==> src/rtl/serial_adder_if.sv <==
// Operand/result bundle between a controller (master) and serial_adder (slave).
// The sub_i mode bit exists only when SERIAL_ADDER_SUB_EN is defined.
interface serial_adder_if #(
  parameter int WIDTH = 8
);
  logic             start_i;
  logic [WIDTH-1:0] a_i;
  logic [WIDTH-1:0] b_i;
  logic             cin_i;
`ifdef SERIAL_ADDER_SUB_EN
  logic             sub_i;
`endif
  logic             busy_o;
  logic             done_o;
  logic [WIDTH-1:0] sum_o;
  logic             cout_o;

  modport master (
`ifdef SERIAL_ADDER_SUB_EN
    output sub_i,
`endif
    output start_i, a_i, b_i, cin_i,
    input  busy_o, done_o, sum_o, cout_o
  );

  modport slave (
`ifdef SERIAL_ADDER_SUB_EN
    input  sub_i,
`endif
    input  start_i, a_i, b_i, cin_i,
    output busy_o, done_o, sum_o, cout_o
  );
endinterface

==> src/rtl/serial_adder.sv <==
// Digit-serial a+b+cin over WIDTH/DIGIT cycles (done one cycle later); SERIAL_ADDER_SUB_EN adds a-b mode.
// start is only accepted in IDLE/DONE; a start during RUN is dropped, never queued.
module serial_adder #(
  parameter int WIDTH = 8,
  parameter int DIGIT = 1
) (
  input logic           clk,
  input logic           rst,
  serial_adder_if.slave bus
);
  localparam int L  = WIDTH / DIGIT;
  localparam int CW = (L > 1) ? $clog2(L) : 1;
  localparam logic [CW-1:0] LAST = CW'(L - 1);

  typedef enum logic [1:0] {
    IDLE = 2'd0,
    RUN  = 2'd1,
    DONE = 2'd2
  } state_t;

  state_t           state_q, state_d;
  logic [WIDTH-1:0] a_sr_q, a_sr_d;
  logic [WIDTH-1:0] b_sr_q, b_sr_d;
  logic [WIDTH-1:0] sum_q, sum_d;
  logic             carry_q, carry_d;
  logic             cout_q, cout_d;
  logic [CW-1:0]    cnt_q, cnt_d;
  logic [DIGIT:0]   dsum;
  logic [WIDTH-1:0] b_load;
  logic             c_load;

`ifdef SERIAL_ADDER_SUB_EN
  // Two's-complement subtract: invert b and inject the +1 through the carry.
  assign b_load = bus.sub_i ? ~bus.b_i : bus.b_i;
  assign c_load = bus.sub_i ? 1'b1 : bus.cin_i;
`else
  assign b_load = bus.b_i;
  assign c_load = bus.cin_i;
`endif

  assign dsum = {1'b0, a_sr_q[DIGIT-1:0]} + {1'b0, b_sr_q[DIGIT-1:0]}
              + {{DIGIT{1'b0}}, carry_q};

  always_comb begin
    state_d = state_q;
    a_sr_d  = a_sr_q;
    b_sr_d  = b_sr_q;
    sum_d   = sum_q;
    carry_d = carry_q;
    cout_d  = cout_q;
    cnt_d   = cnt_q;
    case (state_q)
      IDLE, DONE: begin
        if (bus.start_i) begin
          a_sr_d  = bus.a_i;
          b_sr_d  = b_load;
          carry_d = c_load;
          cnt_d   = '0;
          state_d = RUN;
        end else begin
          state_d = IDLE;
        end
      end
      RUN: begin
        a_sr_d  = a_sr_q >> DIGIT;
        b_sr_d  = b_sr_q >> DIGIT;
        // New digit enters at the MSB end so the LSB digit lands at bit 0 after L shifts.
        sum_d   = (sum_q >> DIGIT) | (WIDTH'(dsum[DIGIT-1:0]) << (WIDTH - DIGIT));
        carry_d = dsum[DIGIT];
        cnt_d   = cnt_q + CW'(1);
        if (cnt_q == LAST) begin
          cout_d  = dsum[DIGIT];
          state_d = DONE;
        end
      end
      default: state_d = IDLE;
    endcase
  end

  always_ff @(posedge clk or posedge rst) begin
    if (rst) begin
      state_q <= IDLE;
      a_sr_q  <= '0;
      b_sr_q  <= '0;
      sum_q   <= '0;
      carry_q <= 1'b0;
      cout_q  <= 1'b0;
      cnt_q   <= '0;
    end else begin
      state_q <= state_d;
      a_sr_q  <= a_sr_d;
      b_sr_q  <= b_sr_d;
      sum_q   <= sum_d;
      carry_q <= carry_d;
      cout_q  <= cout_d;
      cnt_q   <= cnt_d;
    end
  end

  assign bus.busy_o = (state_q == RUN);
  assign bus.done_o = (state_q == DONE);
  assign bus.sum_o  = sum_q;
  assign bus.cout_o = cout_q;
endmodule

==> src/flat_wrapper.sv <==
// flat-port wrapper written by rule: the top's interface ports become plain ports
module serial_adder_flat 
#(
  parameter int WIDTH = 8,
  parameter int DIGIT = 1
)
  (clk, rst, bus_start_i, bus_a_i, bus_b_i, bus_cin_i, bus_busy_o, bus_done_o, bus_sum_o, bus_cout_o);
  serial_adder_if #(.WIDTH(WIDTH)) bus_i ();
  input logic clk;
  input logic rst;
  input wire logic [$bits(bus_i.start_i)-1:0] bus_start_i;
  input wire logic [$bits(bus_i.a_i)-1:0] bus_a_i;
  input wire logic [$bits(bus_i.b_i)-1:0] bus_b_i;
  input wire logic [$bits(bus_i.cin_i)-1:0] bus_cin_i;
  output wire logic [$bits(bus_i.busy_o)-1:0] bus_busy_o;
  output wire logic [$bits(bus_i.done_o)-1:0] bus_done_o;
  output wire logic [$bits(bus_i.sum_o)-1:0] bus_sum_o;
  output wire logic [$bits(bus_i.cout_o)-1:0] bus_cout_o;
  assign bus_i.start_i = bus_start_i;
  assign bus_i.a_i = bus_a_i;
  assign bus_i.b_i = bus_b_i;
  assign bus_i.cin_i = bus_cin_i;
  assign bus_busy_o = bus_i.busy_o;
  assign bus_done_o = bus_i.done_o;
  assign bus_sum_o = bus_i.sum_o;
  assign bus_cout_o = bus_i.cout_o;
  serial_adder #(.WIDTH(WIDTH), .DIGIT(DIGIT)) u_core (.clk(clk), .rst(rst), .bus(bus_i));
endmodule
==> config.mk <==
export PLATFORM = asap7
export DESIGN_NAME = serial_adder_flat
export DESIGN_NICKNAME = d
export VERILOG_FILES = /design/src/rtl/serial_adder_if.sv /design/src/rtl/serial_adder.sv /design/src/flat_wrapper.sv
export SDC_FILE = /design/constraint.sdc
export NUM_CORES = 1
export LEC_CHECK = 0
export BUFFER_PORTS_ARGS = -buffer_cell BUFx2_ASAP7_75t_R
export CAP_MARGIN = 0
export CORE_UTILIZATION = 32
export CORNER = TC
export DETAILED_ROUTE_END_ITERATION = 12
export GPL_TIMING_DRIVEN = 0
export RECOVER_POWER = 25
export SLEW_MARGIN = 5
export SYNTH_ARGS = -nofsm -noshare
export SYNTH_HDL_FRONTEND = slang
export SYNTH_SLANG_ARGS = --single-unit
==> constraint.sdc <==
# times in ps, capacitances in fF
create_clock -name clk -period 210 [get_ports clk]
set_input_delay 42 -clock clk [delete_from_list [all_inputs] [get_ports clk]]
set_output_delay 42 -clock clk [all_outputs]
set_load 10 [all_outputs]
==> asap7_excerpts/config.mk <==
# Excerpt of asap7/config.mk
# A value set with ?= is a default, which the design's own settings replace.
export DONT_USE_CELLS          = *x1p*_ASAP7* *xp*_ASAP7*
export DONT_USE_CELLS          += SDF* ICG*
export PLACE_DENSITY ?= 0.60
export MIN_ROUTING_LAYER       ?= M2
export MIN_CLK_ROUTING_LAYER   ?= M4
export MAX_ROUTING_LAYER       ?= M7
==> asap7_excerpts/tech.lef <==
# Excerpt of asap7/lef/asap7_tech_1x_201209.lef
LAYER M1
  TYPE ROUTING ;
  DIRECTION VERTICAL ;
  PITCH 0.036 ;
  WIDTH 0.018 ;
END M1
LAYER M2
  TYPE ROUTING ;
  DIRECTION HORIZONTAL ;
  WIDTH 0.018 ;
  PITCH 0.045 0.036 ;
END M2
LAYER M3
  TYPE ROUTING ;
  DIRECTION VERTICAL ;
  PITCH 0.036 ;
  WIDTH 0.018 ;
END M3
LAYER M4
  TYPE ROUTING ;
  DIRECTION HORIZONTAL ;
  PITCH 0.048 ;
  WIDTH 0.024 ;
END M4
LAYER M5
  TYPE ROUTING ;
  DIRECTION VERTICAL ;
  PITCH 0.048 ;
  WIDTH 0.024 ;
END M5
LAYER M6
  TYPE ROUTING ;
  DIRECTION HORIZONTAL ;
  PITCH 0.064 ;
  WIDTH 0.032 ;
END M6
LAYER M7
  TYPE ROUTING ;
  DIRECTION VERTICAL ;
  PITCH 0.064 ;
  WIDTH 0.032 ;
  TYPE ROUTING ;
  DIRECTION VERTICAL ;
END M7
# Excerpt of asap7/lef/asap7sc7p5t_28_R_1x_220121a.lef
SITE asap7sc7p5t
  CLASS CORE ;
  SIZE 0.054 BY 0.270 ;
END asap7sc7p5t
==> asap7_excerpts/setRC.tcl <==
# Excerpt of asap7/setRC.tcl
# kohm/um and fF/um, for estimates until the routed wires are extracted.
set_layer_rc -layer M2 -resistance 4.62311E-02 -capacitance 1.84542E-01
set_layer_rc -layer M3 -resistance 3.63251E-02 -capacitance 1.53955E-01
set_layer_rc -layer M4 -resistance 2.03083E-02 -capacitance 1.89434E-01
set_layer_rc -layer M5 -resistance 1.93005E-02 -capacitance 1.71593E-01
set_layer_rc -layer M6 -resistance 1.18619E-02 -capacitance 1.76146E-01
set_layer_rc -layer M7 -resistance 1.25311E-02 -capacitance 1.47030E-01
set_wire_rc -signal -resistance 3.23151E-02 -capacitance 1.73323E-01
set_wire_rc -clock -resistance 5.13971E-02 -capacitance 1.44549E-01
==> asap7_excerpts/cells.lib <==
/* An excerpt, not the whole library; the values are those that the flow read. Cells: for some kinds
   of gate, the type with the most instances after synthesis of the first run. It also covers part
   of the worst setup path after layout of the first run. Some of that path's arcs have their delay
   table, in full. The other tables are samples, cut to their first index points. Units and nominal
   conditions, the same in each file, are given once. Everything else is left out. */
/* asap7/lib/NLDM/asap7sc7p5t_INVBUF_RVT_TT_nldm_220122.lib.gz */
library (asap7sc7p5t_INVBUF_RVT_TT_nldm_211120) {
  delay_model : table_lookup;
  capacitive_load_unit (1,ff);
  leakage_power_unit : "1pW";
  time_unit : "1ps";
  voltage_unit : "1V";
  nom_temperature : 25;
  nom_voltage : 0.7;
  operating_conditions (PVT_0P7V_25C) {
    process : 1;
    temperature : 25;
    voltage : 0.7;
  }
  lu_table_template (delay_template_7x7_x1) {
    variable_1 : input_net_transition;
    variable_2 : total_output_net_capacitance;
  }
  cell (BUFx12f_ASAP7_75t_R) {
    area : 0.26244;
    pin (Y) {
      direction : output;
      function : "A";
      max_capacitance : 368.64;
      timing () {
        related_pin : "A";
        timing_sense : positive_unate;
        timing_type : combinational;
        cell_fall (delay_template_7x7_x1) {
          index_1 ("5, 10, 20, 40, 80, 160, 320");
          index_2 ("5.76, 11.52, 23.04, 46.08, 92.16, 184.32, 368.64");
          values ( \
            "16.2531, 18.6136, 22.5512, 29.5339, 42.7988, 68.9533, 121.104", \
            "18.1214, 20.4883, 24.4453, 31.4325, 44.7167, 70.8636, 122.995", \
            "21.6225, 23.9807, 27.9103, 34.9016, 48.1752, 74.3416, 126.496", \
            "27.5888, 30.0249, 34.0631, 41.1239, 54.4568, 80.5981, 132.747", \
            "35.7581, 38.3931, 42.6129, 49.87, 63.2443, 89.4197, 141.538", \
            "46.9161, 49.8208, 54.4359, 61.9201, 75.4442, 101.596, 153.748", \
            "62.2664, 65.6266, 70.7808, 78.7848, 92.6449, 118.666, 170.649" \
          );
        }
      }
    }
    pin (A) {
      direction : input;
      capacitance : 2.34288;
    }
  }
  cell (INVx1_ASAP7_75t_R) {
    area : 0.04374;
    leakage_power () {
      value : 51.1588;
    }
    pin (Y) {
      direction : output;
      function : "!A";
      max_capacitance : 46.08;
    }
    pin (A) {
      direction : input;
      capacitance : 0.619928;
    }
  }
}
/* asap7/lib/NLDM/asap7sc7p5t_SEQ_RVT_TT_nldm_220123.lib */
library (asap7sc7p5t_SEQ_RVT_TT_nldm_220123) {
  lu_table_template (delay_template_7x7) {
    variable_1 : input_net_transition;
    variable_2 : total_output_net_capacitance;
  }
  power_lut_template (passive_power_template_7x1) {
    variable_1 : input_transition_time;
  }
  cell (DFFASRHQNx1_ASAP7_75t_R) {
    area : 0.37908;
    leakage_power () {
      value : 288.555;
    }
    pin (QN) {
      direction : output;
      function : "IQN";
      max_capacitance : 46.08;
      timing () {
        related_pin : "CLK";
        timing_sense : non_unate;
        timing_type : rising_edge;
        cell_fall (delay_template_7x7) {
          index_1 ("5, 10, 20, 40, 80, 160, 320");
          index_2 ("0.72, 1.44, 2.88, 5.76, 11.52, 23.04, 46.08");
          values ( \
            "52.3163, 58.133, 67.2161, 80.6453, 102.26, 141.037, 216.121", \
            "54.0278, 59.8579, 68.9454, 82.3745, 103.994, 142.767, 217.848", \
            "57.3852, 63.2169, 72.3062, 85.7377, 107.359, 146.133, 221.215", \
            "63.0432, 68.8819, 77.9739, 91.4094, 113.046, 151.79, 226.828", \
            "71.2421, 77.1001, 86.1947, 99.6339, 121.274, 160.028, 235.072", \
            "82.509, 88.3227, 97.4044, 110.844, 132.466, 171.227, 246.26", \
            "97.6352, 103.419, 112.47, 125.896, 147.549, 186.348, 261.403" \
          );
        }
      }
    }
    pin (CLK) {
      direction : input;
      capacitance : 0.462899;
      internal_power () {
        when : "(!D * !RESETN * !SETN * !QN)";
        rise_power (passive_power_template_7x1) {
          index_1 ("5, 10");
          values ( \
            "0.267014, 0.264108" \
          );
        }
      }
    }
    pin (D) {
      direction : input;
      capacitance : 0.561679;
    }
    pin (RESETN) {
      direction : input;
      capacitance : 0.73979;
    }
    pin (SETN) {
      direction : input;
      capacitance : 1.07945;
    }
    ff (IQN,IQNN) {
      clear : "!SETN";
      clocked_on : "CLK";
      next_state : "!D";
      preset : "!RESETN";
    }
  }
}
/* asap7/lib/NLDM/asap7sc7p5t_SIMPLE_RVT_TT_nldm_211120.lib.gz */
library (asap7sc7p5t_SIMPLE_RVT_TT_nldm_211120) {
  lu_table_template (delay_template_7x7_x1) {
    variable_1 : input_net_transition;
    variable_2 : total_output_net_capacitance;
  }
  cell (AND2x4_ASAP7_75t_R) {
    area : 0.1458;
    pin (Y) {
      direction : output;
      function : "(A * B)";
      max_capacitance : 184.32;
      timing () {
        related_pin : "B";
        timing_sense : positive_unate;
        timing_type : combinational;
        cell_fall (delay_template_7x7_x1) {
          index_1 ("5, 10, 20, 40, 80, 160, 320");
          index_2 ("2.88, 5.76, 11.52, 23.04, 46.08, 92.16, 184.32");
          values ( \
            "18.3162, 21.3482, 26.6195, 36.3017, 55.1706, 92.8013, 167.824", \
            "19.9531, 23.0185, 28.2811, 37.9827, 56.8738, 94.4759, 169.524", \
            "23.5853, 26.6441, 31.7598, 41.4438, 60.4536, 98.0235, 173.079", \
            "29.9107, 33.0329, 38.357, 48.0821, 66.9339, 104.49, 179.53", \
            "38.7101, 42.114, 47.6299, 57.5061, 76.3985, 113.999, 188.973", \
            "51.1006, 54.7865, 60.7765, 70.838, 89.8479, 127.557, 202.445", \
            "68.4431, 72.7594, 79.2852, 89.8106, 108.917, 146.392, 221.453" \
          );
        }
      }
    }
    pin (A) {
      direction : input;
      capacitance : 1.02282;
    }
    pin (B) {
      direction : input;
      capacitance : 0.986417;
    }
  }
  cell (AND3x1_ASAP7_75t_R) {
    area : 0.08748;
    leakage_power () {
      value : 100.76;
    }
    pin (Y) {
      direction : output;
      function : "(A * B * C)";
      max_capacitance : 46.08;
    }
    pin (A) {
      direction : input;
      capacitance : 0.589755;
    }
    pin (B) {
      direction : input;
      capacitance : 0.553015;
    }
    pin (C) {
      direction : input;
      capacitance : 0.55229;
    }
  }
}
# Use of the excerpt's cells after synthesis of the first run
[synth_cell_usage] lib_cell="INVx1" count=32 total_area_um2=1.400
[synth_cell_usage] lib_cell="DFFASRHQNx1" count=31 total_area_um2=11.751
[synth_cell_usage] lib_cell="AND3x1" count=17 total_area_um2=1.487
[synth_cell_usage] lib_cell="BUFx12f" count=1 total_area_um2=0.262
[synth_cell_usage] lib_cell="types not in the excerpt (24)" count=62 total_area_um2=7.480
[synth_cell_usage] lib_cell="total" count=143 total_area_um2=22.380

# Slew, load and delay along the final worst setup path of the first run
# Extracted parasitics: loads include the wires, and delays are computed at the effective capacitance, not at the whole load.
[layout_launch] path_kind="reg-to-output" launch_clk_at_ps=49.8
[layout_path_arcs] lib_cell="DFFASRHQNx1" pins="CLK->QN" edges="rise->fall" input_wire_delay_ps=0.0 input_slew_ps=28.6 load_fF=3.81 cell_delay_ps=79.0
[layout_path_arcs] lib_cell="BUFx6f" pins="A->Y" edges="fall->fall" input_wire_delay_ps=0.3 input_slew_ps=45.4 load_fF=3.43 cell_delay_ps=28.7
[layout_path_arcs] lib_cell="BUFx12f" pins="A->Y" edges="fall->fall" input_wire_delay_ps=0.4 input_slew_ps=10.1 load_fF=2.71 cell_delay_ps=16.8
[layout_path_arcs] lib_cell="AND2x4" pins="B->Y" edges="fall->fall" input_wire_delay_ps=0.6 input_slew_ps=6.8 load_fF=2.59 cell_delay_ps=18.5
[layout_path_arcs] lib_cell="BUFx12f" pins="A->Y" edges="fall->fall" input_wire_delay_ps=0.3 input_slew_ps=9.4 load_fF=10.37 cell_delay_ps=19.2
[layout_path_end] arrival_ps=214.8 t_required_ps=168.0 slack_ps=-46.8

==> run_results.csv, run 1 <==
group,metric,value,unit
setup_path,reg2reg_depth,8,
global_routing,grt_pass1_wl,715,um
clocking,numCtsBuffers,5,
global_routing,track_usage,5.303,%
route,drtAntennaViolNets,0,
status,violations,"setup timing",
logic_synthesis,postSynth.topFlopCell,"DFFASRHQNx1",
global_routing,grt-ovfl-total,0,
floorplanning,start_util,33.22,%
logic_synthesis,ys_seq_elements,31,
final_layout,utilization_after_layout,47.01,%
power,power,0.001136,W
timing,final-hold-violation-count,0,
placed_design,globalplace.congestion,0.5295,
power,static_power_due_to_leakage,24.23,nW
clocking,cts_max_path_buffers,2,
final_layout,multiInputGateArea,7.771,um2
final_layout,nNetsFinal,246,
final_layout,syn2layout_area_growth,41.50,%
setup_path,cp.required,168,ps
route,detailedRoute.firstIterationViolations,72,
timing,worst_clock_skew,4.734,ps
logic_synthesis,synth_comb_area_leader,"compound AO/OA/AOI/OAI gates",
logic_synthesis,post_synth.cell_area_avg,0.1565,um2
route,wire_per_inst,1.664,um
global_routing,number_of_global_route_vias_before_repair,1534,
run,max_cap_violations,0,
placed_design,post-dp-hpwl,300.9,um
final_layout,total_area_of_sequential_cells,11.75,um2
final_layout,nFillCells,364,
logic_synthesis,synthAdderAreaFrac,0.9121,%
route,wl,476,um
timing,layout_worst_path_cycle_share,122.3,%
logic_synthesis,synth_compound_gate_area_share,21.04,%
setup_path,critPathLaunch,"u_core.state_q[0]$_DFFE_PP0P_",
setup_path,worst_setup_path_endpoint,"bus_done_o",
clocking,clockRootBuffer,"BUFx2",
setup_path,worst_ep_arrival_time,215,ps
floorplanning,x_dimension_of_the_die,10.36,um
timing,tightestPinTransition,273.4,ps
setup_path,worst_r2r_startpoint,"u_core.state_q[1]$_DFFE_PP0P_",
floorplanning,dieArea,107.4,um2
route,number_of_remaining_drc_errors,0,
setup_path,timing.rr.end,"u_core.cnt_q[1]$_DFFE_PP0P_",
final_layout,post_route_cells_drive_above_1_share,37.61,%
floorplanning,design.core.area,67.36,um2
logic_synthesis,synth.yosys.warnings,1,
clocking,cts_tree,"built",
min_path,hold_path_cells,2,
logic_synthesis,synthesized_area,22.38,um2
timing,setup_viol,31,
logic_synthesis,post_synth_inst_count,143,
route,vias,1696,
power,p_per_area,35890,nW/um2
clocking,clkLatencyLatePin,51,ps
power,peakVddDrop,7.937,mV
logic_synthesis,synth_xor_area_share,0,%
clocking,cts.htree.levels,2,
timing,worst_slew_margin_rel,14.56,%
floorplanning,fp.dieH,10.36,um
placed_design,io_buffer_count,29,
route,drt_first_pass_iters,4,
setup_path,worst-setup-path-type,"flop to output pin",
clocking,postCtsHoldBufs,0,
logic_synthesis,async_reset_ff_share,100.0,%
final_layout,antenna_cells_inserted,0,
timing,achievable-frequency,3894,MHz
setup_path,setup.worst_path.end_class,"output pin",
timing,final_period_minus_worst_setup_slack,256.8,ps
floorplanning,placement_row_count,30,
logic_synthesis,synthSimpleGateAreaFrac,12.51,%
timing,setup_ws,-46.78,ps
logic_synthesis,synth.lib_cells_used.distinct,28,
timing,drv_slew,0,
status,run_status,"finished with violations",
min_path,path_class_of_the_lowest_slack_min_delay_path,"input port to flop",
floorplanning,io-pin-count,31,
global_routing,largest_net_degree_at_the_start_of_global_routing,32,
clocking,path_clk_slew,29,ps
route,route.detailed.vias_per_inst,5.930,
setup_path,worstPathMaxFanout,3,
clocking,cts.sinks,31,
timing,grt_setup_unrepaired,"true",
logic_synthesis,seq_area_frac_synth,52.51,%
setup_path,r2r_setup_slack,-42,ps
setup_path,startpoint_type,"flop",
==> per-layer routing <==
| layer | vias up | global-route usage [%] | wire length, um |
|---|---|---|---|
| M1 | 616 | - | - |
| M2 | 972 | 12.42 | 209 |
| M3 | 90 | 8.935 | 206 |
| M4 | 18 | 2.640 | 40 |
| M5 | 0 | 2.360 | 20 |
| M6 | 0 | 0 | 0 |
| M7 | - | 0 | 0 |
==> where the power goes <==
part / switching [W] / total (W) / internal, W
Combinational: 0.000349 / 0.000698 / 0.000350
Sequential: 0.0000401 / 0.000327 / 0.000287
Clock: 0.0000580 / 0.000111 / 0.0000533
==> cells in the final DEF (no fill, tap or decap) <==
master	count
AND2x4	1
AND3x1	17
AND5x1	1
AO21x1	1
AO221x1	15
AO22x1	1
AO31x2	2
AO32x1	2
AOI21x1	2
BUFx10	1
BUFx12	1
BUFx12f	6
BUFx2	26
BUFx3	14
BUFx4f	1
BUFx6f	14
DFFASRHQNx1	31
FAx1	1
INVx1	28
INVx2	4
INVx3	2
INVx8	1
NAND2x1	1
NAND2x2	1
NOR2x1	1
OA211x2	1
OA21x2	8
OA31x2	2
OR3x1	9
TIEHIx1	31
==> cell usage after synthesis (2+ instances only) <==
library cell	instances	area (um2)
OR3x1	9	0.7873
BUFx3	3	0.2624
AND3x1	17	1.487
OA21x2	8	0.8165
AO221x1	15	2.187
BUFx2	2	0.1458
INVx1	32	1.400
AO31x2	2	0.4666
AO32x1	2	0.2333
AOI21x1	2	0.2333
BUFx6f	3	0.4374
OA31x2	2	0.4374
DFFASRHQNx1	31	11.75
==> cell families (layout without fill, tap and decap cells) <==
| kind of cell | Yosys count | in the layout |
|---|---|---|
| compound gates | 34 | 34 |
| fa+ha+maj | 1 | 1 |
| buf+inv | 45 | 98 |
| flops | 31 | 31 |
| other cells | 1 | 31 |
| simple gates | 31 | 31 |
==> per-stage QoR <==
| step | hold slack, ps | setup slack (ps) | instances | setup TNS [ps] | cell area [um2] |
|---|---|---|---|---|---|
| detailed placement | 58.47 | -34.59 | 262 | -65.59 | 27.61 |
| floorplan | 54.38 | 2.028 | 173 | 0 | 23.75 |
| global route | 8.825 | -55.23 | 286 | -1144 | 31.67 |
| CTS | 11.28 | -46.95 | 280 | -714.8 | 30.02 |
| finish | 12.65 | -46.78 | 286 | -946.9 | 31.67 |
| global placement | 58.42 | -34.39 | 262 | -64.69 | 27.61 |
==> timing repair <==
item	CTS	global route
setup buffers	10	4
endpoints found under the setup margin	22	35
gates cloned	0	2
pin swaps	2	27
gates resized for setup	27	31
==> sequential cells by signal, summed over array words and instances, names as in the netlist <==
name,count
u_core.a_sr_q,8
u_core.b_sr_q,8
u_core.bus.sum_o,8
u_core.cnt_q,3
u_core.state_q,2
u_core.bus.cout_o,1
u_core.carry_q,1
==> layout make-up <==
cell class	count	share of cell area, %
Sequential cell	31	37.11
Multi-Input combinational cell	66	24.54
Timing Repair Buffer	45	16.21
Inverter	35	5.525
Tap cell	60	5.525
Buffer	10	4.558
Tie cell	31	4.282
Clock buffer	8	2.256
==> worst min path at each step <==
stage | startpoint | to | slack (ps)
after floorplan | bus_a_i[7] | u_core.a_sr_q[7]$_DFFE_PP0P_ | 54
after global placement | u_core.bus.cout_o$_DFFE_PP0P_ | u_core.bus.cout_o$_DFFE_PP0P_ | 58
after detailed placement | u_core.bus.sum_o[7]$_DFFE_PP0P_ | u_core.bus.sum_o[7]$_DFFE_PP0P_ | 58
after CTS | bus_a_i[7] | u_core.a_sr_q[7]$_DFFE_PP0P_ | 11
after global routing | bus_a_i[7] | u_core.a_sr_q[7]$_DFFE_PP0P_ | 9
final | bus_a_i[7] | u_core.a_sr_q[7]$_DFFE_PP0P_ | 13
==> worst max-delay path: stages (launching register included) <==
cell	delay, ps
DFFASRHQNx1	79
BUFx6f	29
BUFx12f	17
AND2x4	19
BUFx12f	19
No activity file was read; power rests on OpenSTA's default activity.
==> inputs of run 2 (changes only) <==
Settings changed: ABC_AREA set to 1.
==> run_results.csv, run 2 <==
group,metric,value,unit
timing,achievable-frequency,4252,MHz
logic_synthesis,postSynth.topFlopCell,"DFFASRHQNx1",
route,number_of_remaining_drc_errors,0,
logic_synthesis,synth.lib_cells_used.distinct,22,
logic_synthesis,seq_area_frac_synth,49.81,%
setup_path,worst_ep_arrival_time,193,ps
setup_path,cp.required,168,ps
final_layout,most-common-layout-cells,"DFFASRHQNx1 (31), TIEHIx1 (31), NAND2x1 (29)",
final_layout,nNetsFinal,271,
timing,setup_ws,-25.20,ps
logic_synthesis,post-synth-top-area-fraction,49.81,%
status,run_status,"finished with violations",
logic_synthesis,post_synth.cell_area_avg,0.1503,um2
timing,setup-tns-final,-221.5,ps
clocking,numCtsBuffers,5,
route,drt_first_pass_iters,2,
route,route.detailed.vias_per_inst,5.204,
route,detailedRoute.firstIterationViolations,26,
final_layout,finalInstanceArea,33.39,um2
global_routing,largest_net_degree_at_the_start_of_global_routing,32,
run,max_cap_violations,0,
global_routing,track_usage,5.153,%
route,drtAntennaViolNets,0,
timing,hold-worst-slack,4.391,ps
setup_path,worst_path_max_delay_cell,"DFFASRHQNx1",
route,wl,453,um
timing,tightestPinTransition,263.5,ps
route,wire_per_inst,1.447,um
final_layout,post_route_cells_drive_above_1_share,35.06,%
power,p_per_area,35760,nW/um2
clocking,clockRootBuffer,"BUFx2",
clocking,postCtsHoldBufs,0,
min_path,path_class_of_the_lowest_slack_min_delay_path,"input port to flop",
setup_path,critical_path.n_buffers_inverters,3,
logic_synthesis,synthMostInstantiatedCell,"INVx1",
global_routing,grt_pass1_wl,726,um
setup_path,cp_slowest_stage_delay,65,ps
global_routing,number_of_global_route_vias_before_repair,1607,
status,violations,"setup timing",
timing,grt_setup_unrepaired,"true",
logic_synthesis,async_reset_ff_share,100.0,%
placed_design,globalplace.congestion,0.4826,
timing,final-hold-violation-count,0,
global_routing,grt-ovfl-total,0,
logic_synthesis,ys_seq_elements,31,
clocking,cts_max_path_buffers,2,
timing,drv_slew,0,
power,static_power_due_to_leakage,23.45,nW
setup_path,worst_path_top_cell_family_by_delay,"flip-flops",
clocking,cts.htree.levels,2,
logic_synthesis,synth.yosys.warnings,1,
floorplanning,fp.dieH,10.59,um
floorplanning,io-pin-count,31,
final_layout,syn2layout_area_growth,41.54,%
timing,worst_slew_margin_rel,17.66,%
final_layout,utilization_after_layout,46.75,%
setup_path,path_cells,"BUFx3 -> NOR2x2 -> BUFx6f -> BUFx12f",
timing,final_period_minus_worst_setup_slack,235.2,ps
route,vias,1629,
logic_synthesis,post_synth_inst_count,157,
placed_design,post-dp-hpwl,294.9,um
placed_design,io_buffer_count,30,
logic_synthesis,post_synth_main_area_contributors,"DFFASRHQNx1 (50%), NAND2x1 (11%), AOI22x1 (9.3%)",
floorplanning,placement_row_count,31,
setup_path,worstPathMaxFanout,2,
timing,setup_viol,18,
clocking,path_clk_slew,30,ps
clocking,clkLatencyLatePin,51,ps
logic_synthesis,synthesized_area,23.59,um2
power,peakVddDrop,6.903,mV
floorplanning,design.core.area,71.41,um2
placed_design,detailed_place.area,28.96,um2
setup_path,setup.worst_path.end_class,"output pin",
floorplanning,start_util,33.03,%
clocking,cts.sinks,31,
clocking,cts_tree,"built",
logic_synthesis,synth.cells.most_frequent,"INVx1 (32), DFFASRHQNx1 (31), NAND2x1 (30)",
final_layout,antenna_cells_inserted,0,
timing,layout_worst_path_cycle_share,112.0,%
setup_path,startpoint_type,"flop",
floorplanning,x_dimension_of_the_die,10.59,um
setup_path,worst-setup-path-type,"flop to output pin",
logic_synthesis,synth_top_area_cell,"DFFASRHQNx1",
floorplanning,dieArea,112.1,um2
timing,worst_clock_skew,5.165,ps
==> run 2: cell count changes after synthesis, moves of 9 or more <==
cell	previous run	this run
AOI22x1	0	15
AND3x1	17	0
OR3x1	9	0
AO221x1	15	0
NOR2x1	1	12
NAND2x1	1	30
==> run 2: worst min-delay path: stages <==
cell and delay [ps]:
BUFx2 15, AOI22x1 9, NAND2x1 8
==> run 2: cell families after synthesis <==
group / after synthesis / synth area share [%]
flops: 31 / 49.81
buf+inv: 39 / 9.147
fa+ha+maj: 1 / 0.8653
simple gates: 55 / 23.79
xor+xnor: 1 / 0.6799
compound gates: 29 / 15.51
other cells: 1 / 0.1854
==> run 2: area by class of cell <==
class / count / area (um2)
repair buffers: 56 / 5.584
inverters: 34 / 1.618
clock buffers: 8 / 0.7873
fillers: 390 / 38.02
tie cells: 31 / 1.356
well taps: 62 / 1.808
plain buffers: 5 / 0.7873
multi-input cells: 86 / 9.696
flip-flops and latches: 31 / 11.75
==> run 2: per-stage QoR <==
step | total power (W) | cells | worst slack [ps]
after floorplan | 0.0008255 | 187 | -22.47
after global placement | 0.0008985 | 279 | -42.51
after detailed placement | 0.0009035 | 279 | -43.85
after CTS | 0.001124 | 302 | -25.83
after global routing | 0.001237 | 313 | -34.41
final | 0.001194 | 313 | -25.20
==> run 2: what timing repair did <==
| item | 4_1_cts | 5_1_grt |
|---|---|---|
| gates resized for setup | 27 | 20 |
| cloned | 1 | 0 |
| setup buffers | 14 | 11 |
| endpoints found under the setup margin | 37 | 37 |
| endpoints found under the hold margin | 0 | 0 |
| pin swaps | 1 | 1 |
==> run 2: path summary, 6_finish.rpt <==
| kind | cells after the start | startpoint | endpoint | slack, ps |
|---|---|---|---|---|
| setup / recovery | 4 | u_core.state_q[0]$_DFFE_PP0P_ | bus_busy_o | -25 |
| hold / removal | 3 | bus_b_i[1] | u_core.b_sr_q[1]$_DFFE_PP0P_ | 4 |
| setup reg to reg | 7 | u_core.state_q[1]$_DFFE_PP0P_ | u_core.a_sr_q[2]$_DFFE_PP0P_ | -15 |
| hold reg to reg | 1 | u_core.a_sr_q[7]$_DFFE_PP0P_ | u_core.a_sr_q[7]$_DFFE_PP0P_ | 55 |
| max in group asynchronous | 2 | rst | u_core.cnt_q[1]$_DFFE_PP0P_ | 110 |
| min in group asynchronous | 2 | rst | u_core.bus.sum_o[0]$_DFFE_PP0P_ | 55 |
==> run 2: metal layers <==
metal / global-route usage [%] / wire, um / vias up / part of all wire, %
M2: 11.31 / 175 / 896 / 39
M5: 2.303 / 19 / 0 / 4.2
M7: 0 / 0 / - / 0
M3: 9.896 / 220 / 79 / 49
M4: 1.778 / 37 / 21 / 8.2
M6: 0 / 0 / 0 / 0
M1: - / - / 633 / -
==> run 2: report_power, final <==
group	total (W)	switching, W	internal [W]	leakage (nW)
clock	0.000119	0.0000589	0.0000605	0.887
sequential	0.000311	0.0000399	0.000271	5.13
combinational	0.000763	0.000428	0.000336	17.4
total	0.00119	0.000526	0.000667	23.4
==> inputs of run 3 (changes only) <==
Settings changed: PLACE_DENSITY set to 0.56.
==> run_results.csv, run 3 (synthesized netlist as in run 2, its figures left out) <==
group,metric,value,unit
status,run_status,"finished with violations",
status,violations,"setup timing",
final_layout,syn2layout_area_growth,44.63,%
power,power.share.combinational,65.0,%
clocking,clkLatencyLatePin,50,ps
timing,grt_setup_unrepaired,"true",
timing,final-hold-violation-count,0,
clocking,clockRootBuffer,"BUFx2",
setup_path,critical_path.n_buffers_inverters,3,
floorplanning,design.core.area,71.41,um2
power,swShare,45.29,%
final_layout,most-common-layout-cells,"DFFASRHQNx1 (31), TIEHIx1 (31), INVx1 (26)",
placed_design,globalplace.congestion,0.5076,
setup_path,cp_slowest_stage_delay,65,ps
setup_path,worst-setup-path-type,"flop to output pin",
timing,drv_slew,0,
global_routing,grt-ovfl-total,0,
timing,final_period_minus_worst_setup_slack,236.4,ps
setup_path,worst_path_max_delay_cell,"DFFASRHQNx1",
global_routing,largest_net_degree_at_the_start_of_global_routing,32,
clocking,cts_tree,"built",
clocking,cts_max_path_buffers,2,
floorplanning,placement_row_count,31,
placed_design,place_inst,279,
clocking,numCtsBuffers,5,
setup_path,startpoint_type,"flop",
setup_path,setup.worst_path.end_class,"output pin",
placed_design,post-dp-hpwl,289.2,um
timing,tightestPinTransition,268.6,ps
clocking,path_clk_slew,30,ps
final_layout,antenna_cells_inserted,0,
final_layout,total_area_of_sequential_cells,11.75,um2
timing,worst_clock_skew,4.634,ps
global_routing,track_usage,5.073,%
placed_design,io_buffer_count,30,
route,drtAntennaViolNets,0,
setup_path,path_cells,"BUFx3 -> NOR2x2 -> BUFx6f -> BUFx12f",
setup_path,worst_ep_arrival_time,194,ps
global_routing,grt_pass1_wl,717,um
global_routing,number_of_global_route_vias_before_repair,1556,
floorplanning,x_dimension_of_the_die,10.59,um
timing,setup_viol,18,
final_layout,post_route_cells_drive_above_1_share,41.94,%
power,p_per_area,36270,nW/um2
final_layout,nFillCells,389,
final_layout,post_layout_nonfiller_instances,310,
power,cellInternalPower,0.0006770,W
route,drt_first_pass_iters,2,
clocking,cts.htree.levels,2,
route,route.detailed.vias_per_inst,5.148,
power,sequentialPowerShare,25.4,%
route,detailedRoute.firstIterationViolations,38,
timing,layout_worst_path_cycle_share,112.6,%
final_layout,nNetsFinal,268,
clocking,postCtsHoldBufs,0,
route,vias,1596,
floorplanning,io-pin-count,31,
route,wire_per_inst,1.429,um
route,number_of_remaining_drc_errors,0,
setup_path,worstPathMaxFanout,2,
setup_path,cp.required,168,ps
route,wl,443,um
run,max_cap_violations,0,
power,static_power_due_to_leakage,24.19,nW
floorplanning,fp.dieH,10.59,um
setup_path,worst_path_top_cell_family_by_delay,"flip-flops",
power,power,0.001237,W
clocking,cts.sinks,31,
floorplanning,dieArea,112.1,um2
floorplanning,start_util,33.03,%
min_path,path_class_of_the_lowest_slack_min_delay_path,"input port to flop",
power,clock_power_share,9.6,%
timing,achievable-frequency,4229,MHz
timing,setup_ws,-26.45,ps
power,switching_power,0.0005604,W
timing,worst_slew_margin_rel,16.07,%
power,peakVddDrop,6.324,mV
final_layout,multiInputGateArea,10.69,um2
## run 3: area by class of cell
type,instances,share of cell area (%)
buffer,5,2.308
clock buffer,8,2.308
inverter,34,4.829
multi-input combinational,86,31.32
sequential,31,34.44
tap,62,5.299
tie,31,3.974
timing repair buffer,53,15.51
## run 3: repair_timing
action / in CTS / in global routing
setup endpoints to repair: 38 / 37
setup buffers: 13 / 8
endpoints found under the hold margin: 0 / 0
gates resized for setup: 27 / 41
cloned: 1 / 1
pin swaps: 1 / 15
## run 3: final timing paths
kind | startpoint | to | slack, ps | depth (start not counted)
worst min register to register | u_core.a_sr_q[7]$_DFFE_PP0P_ | u_core.a_sr_q[7]$_DFFE_PP0P_ | 56 | 1
worst max-delay path | u_core.state_q[0]$_DFFE_PP0P_ | bus_busy_o | -26 | 4
worst max register to register | u_core.state_q[0]$_DFFE_PP0P_ | u_core.a_sr_q[1]$_DFFE_PP0P_ | -20 | 8
min in group asynchronous | rst | u_core.bus.sum_o[0]$_DFFE_PP0P_ | 57 | 2
worst min-delay path | bus_b_i[7] | u_core.b_sr_q[7]$_DFFE_PP0P_ | 5 | 3
max in group asynchronous | rst | u_core.b_sr_q[5]$_DFFE_PP0P_ | 111 | 2
## run 3: tightest hold or removal path, stage by stage
cell     delay (ps)
BUFx2            15
INVx1             8
OAI22x1           9
## run 3: metal layers
layer / up-vias / GRT usage (%) / wire length [um]
M1: 627 / - / -
M2: 889 / 11.77 / 195
M3: 60 / 9.336 / 205
M4: 20 / 2.141 / 25
M5: 0 / 1.661 / 16
M6: 0 / 0 / 0
M7: - / 0 / 0
## run 3: metrics by stage
step / instance area [um2] / util (%) / worst slack, ps / hold WS [ps] / TNS, ps
6_report: 34.12 / 47.77 / -26.45 / 4.574 / -298.0
5_1_grt: 34.12 / 47.77 / -35.77 / 0.5549 / -487.7
4_1_cts: 31.73 / 44.43 / -27.62 / 2.452 / -212.3
3_5_place_dp: 28.96 / 40.55 / -44.01 / 58.03 / -578.2
3_3_place_gp: 28.96 / 40.55 / -43.28 / 57.51 / -561.5
2_1_floorplan: 24.96 / - / -22.47 / 45.18 / -210.3
## run 3: power by group through the flow
stage / Combinational [W] / Clock (W) / Sequential [W]
floorplan: 0.000507 / 0 / 0.000319
global placement: 0.000577 / 0 / 0.000323
detailed placement: 0.000580 / 0 / 0.000323
CTS: 0.000685 / 0.000121 / 0.000312
global route: 0.000840 / 0.000127 / 0.000318
finish: 0.000804 / 0.000119 / 0.000314
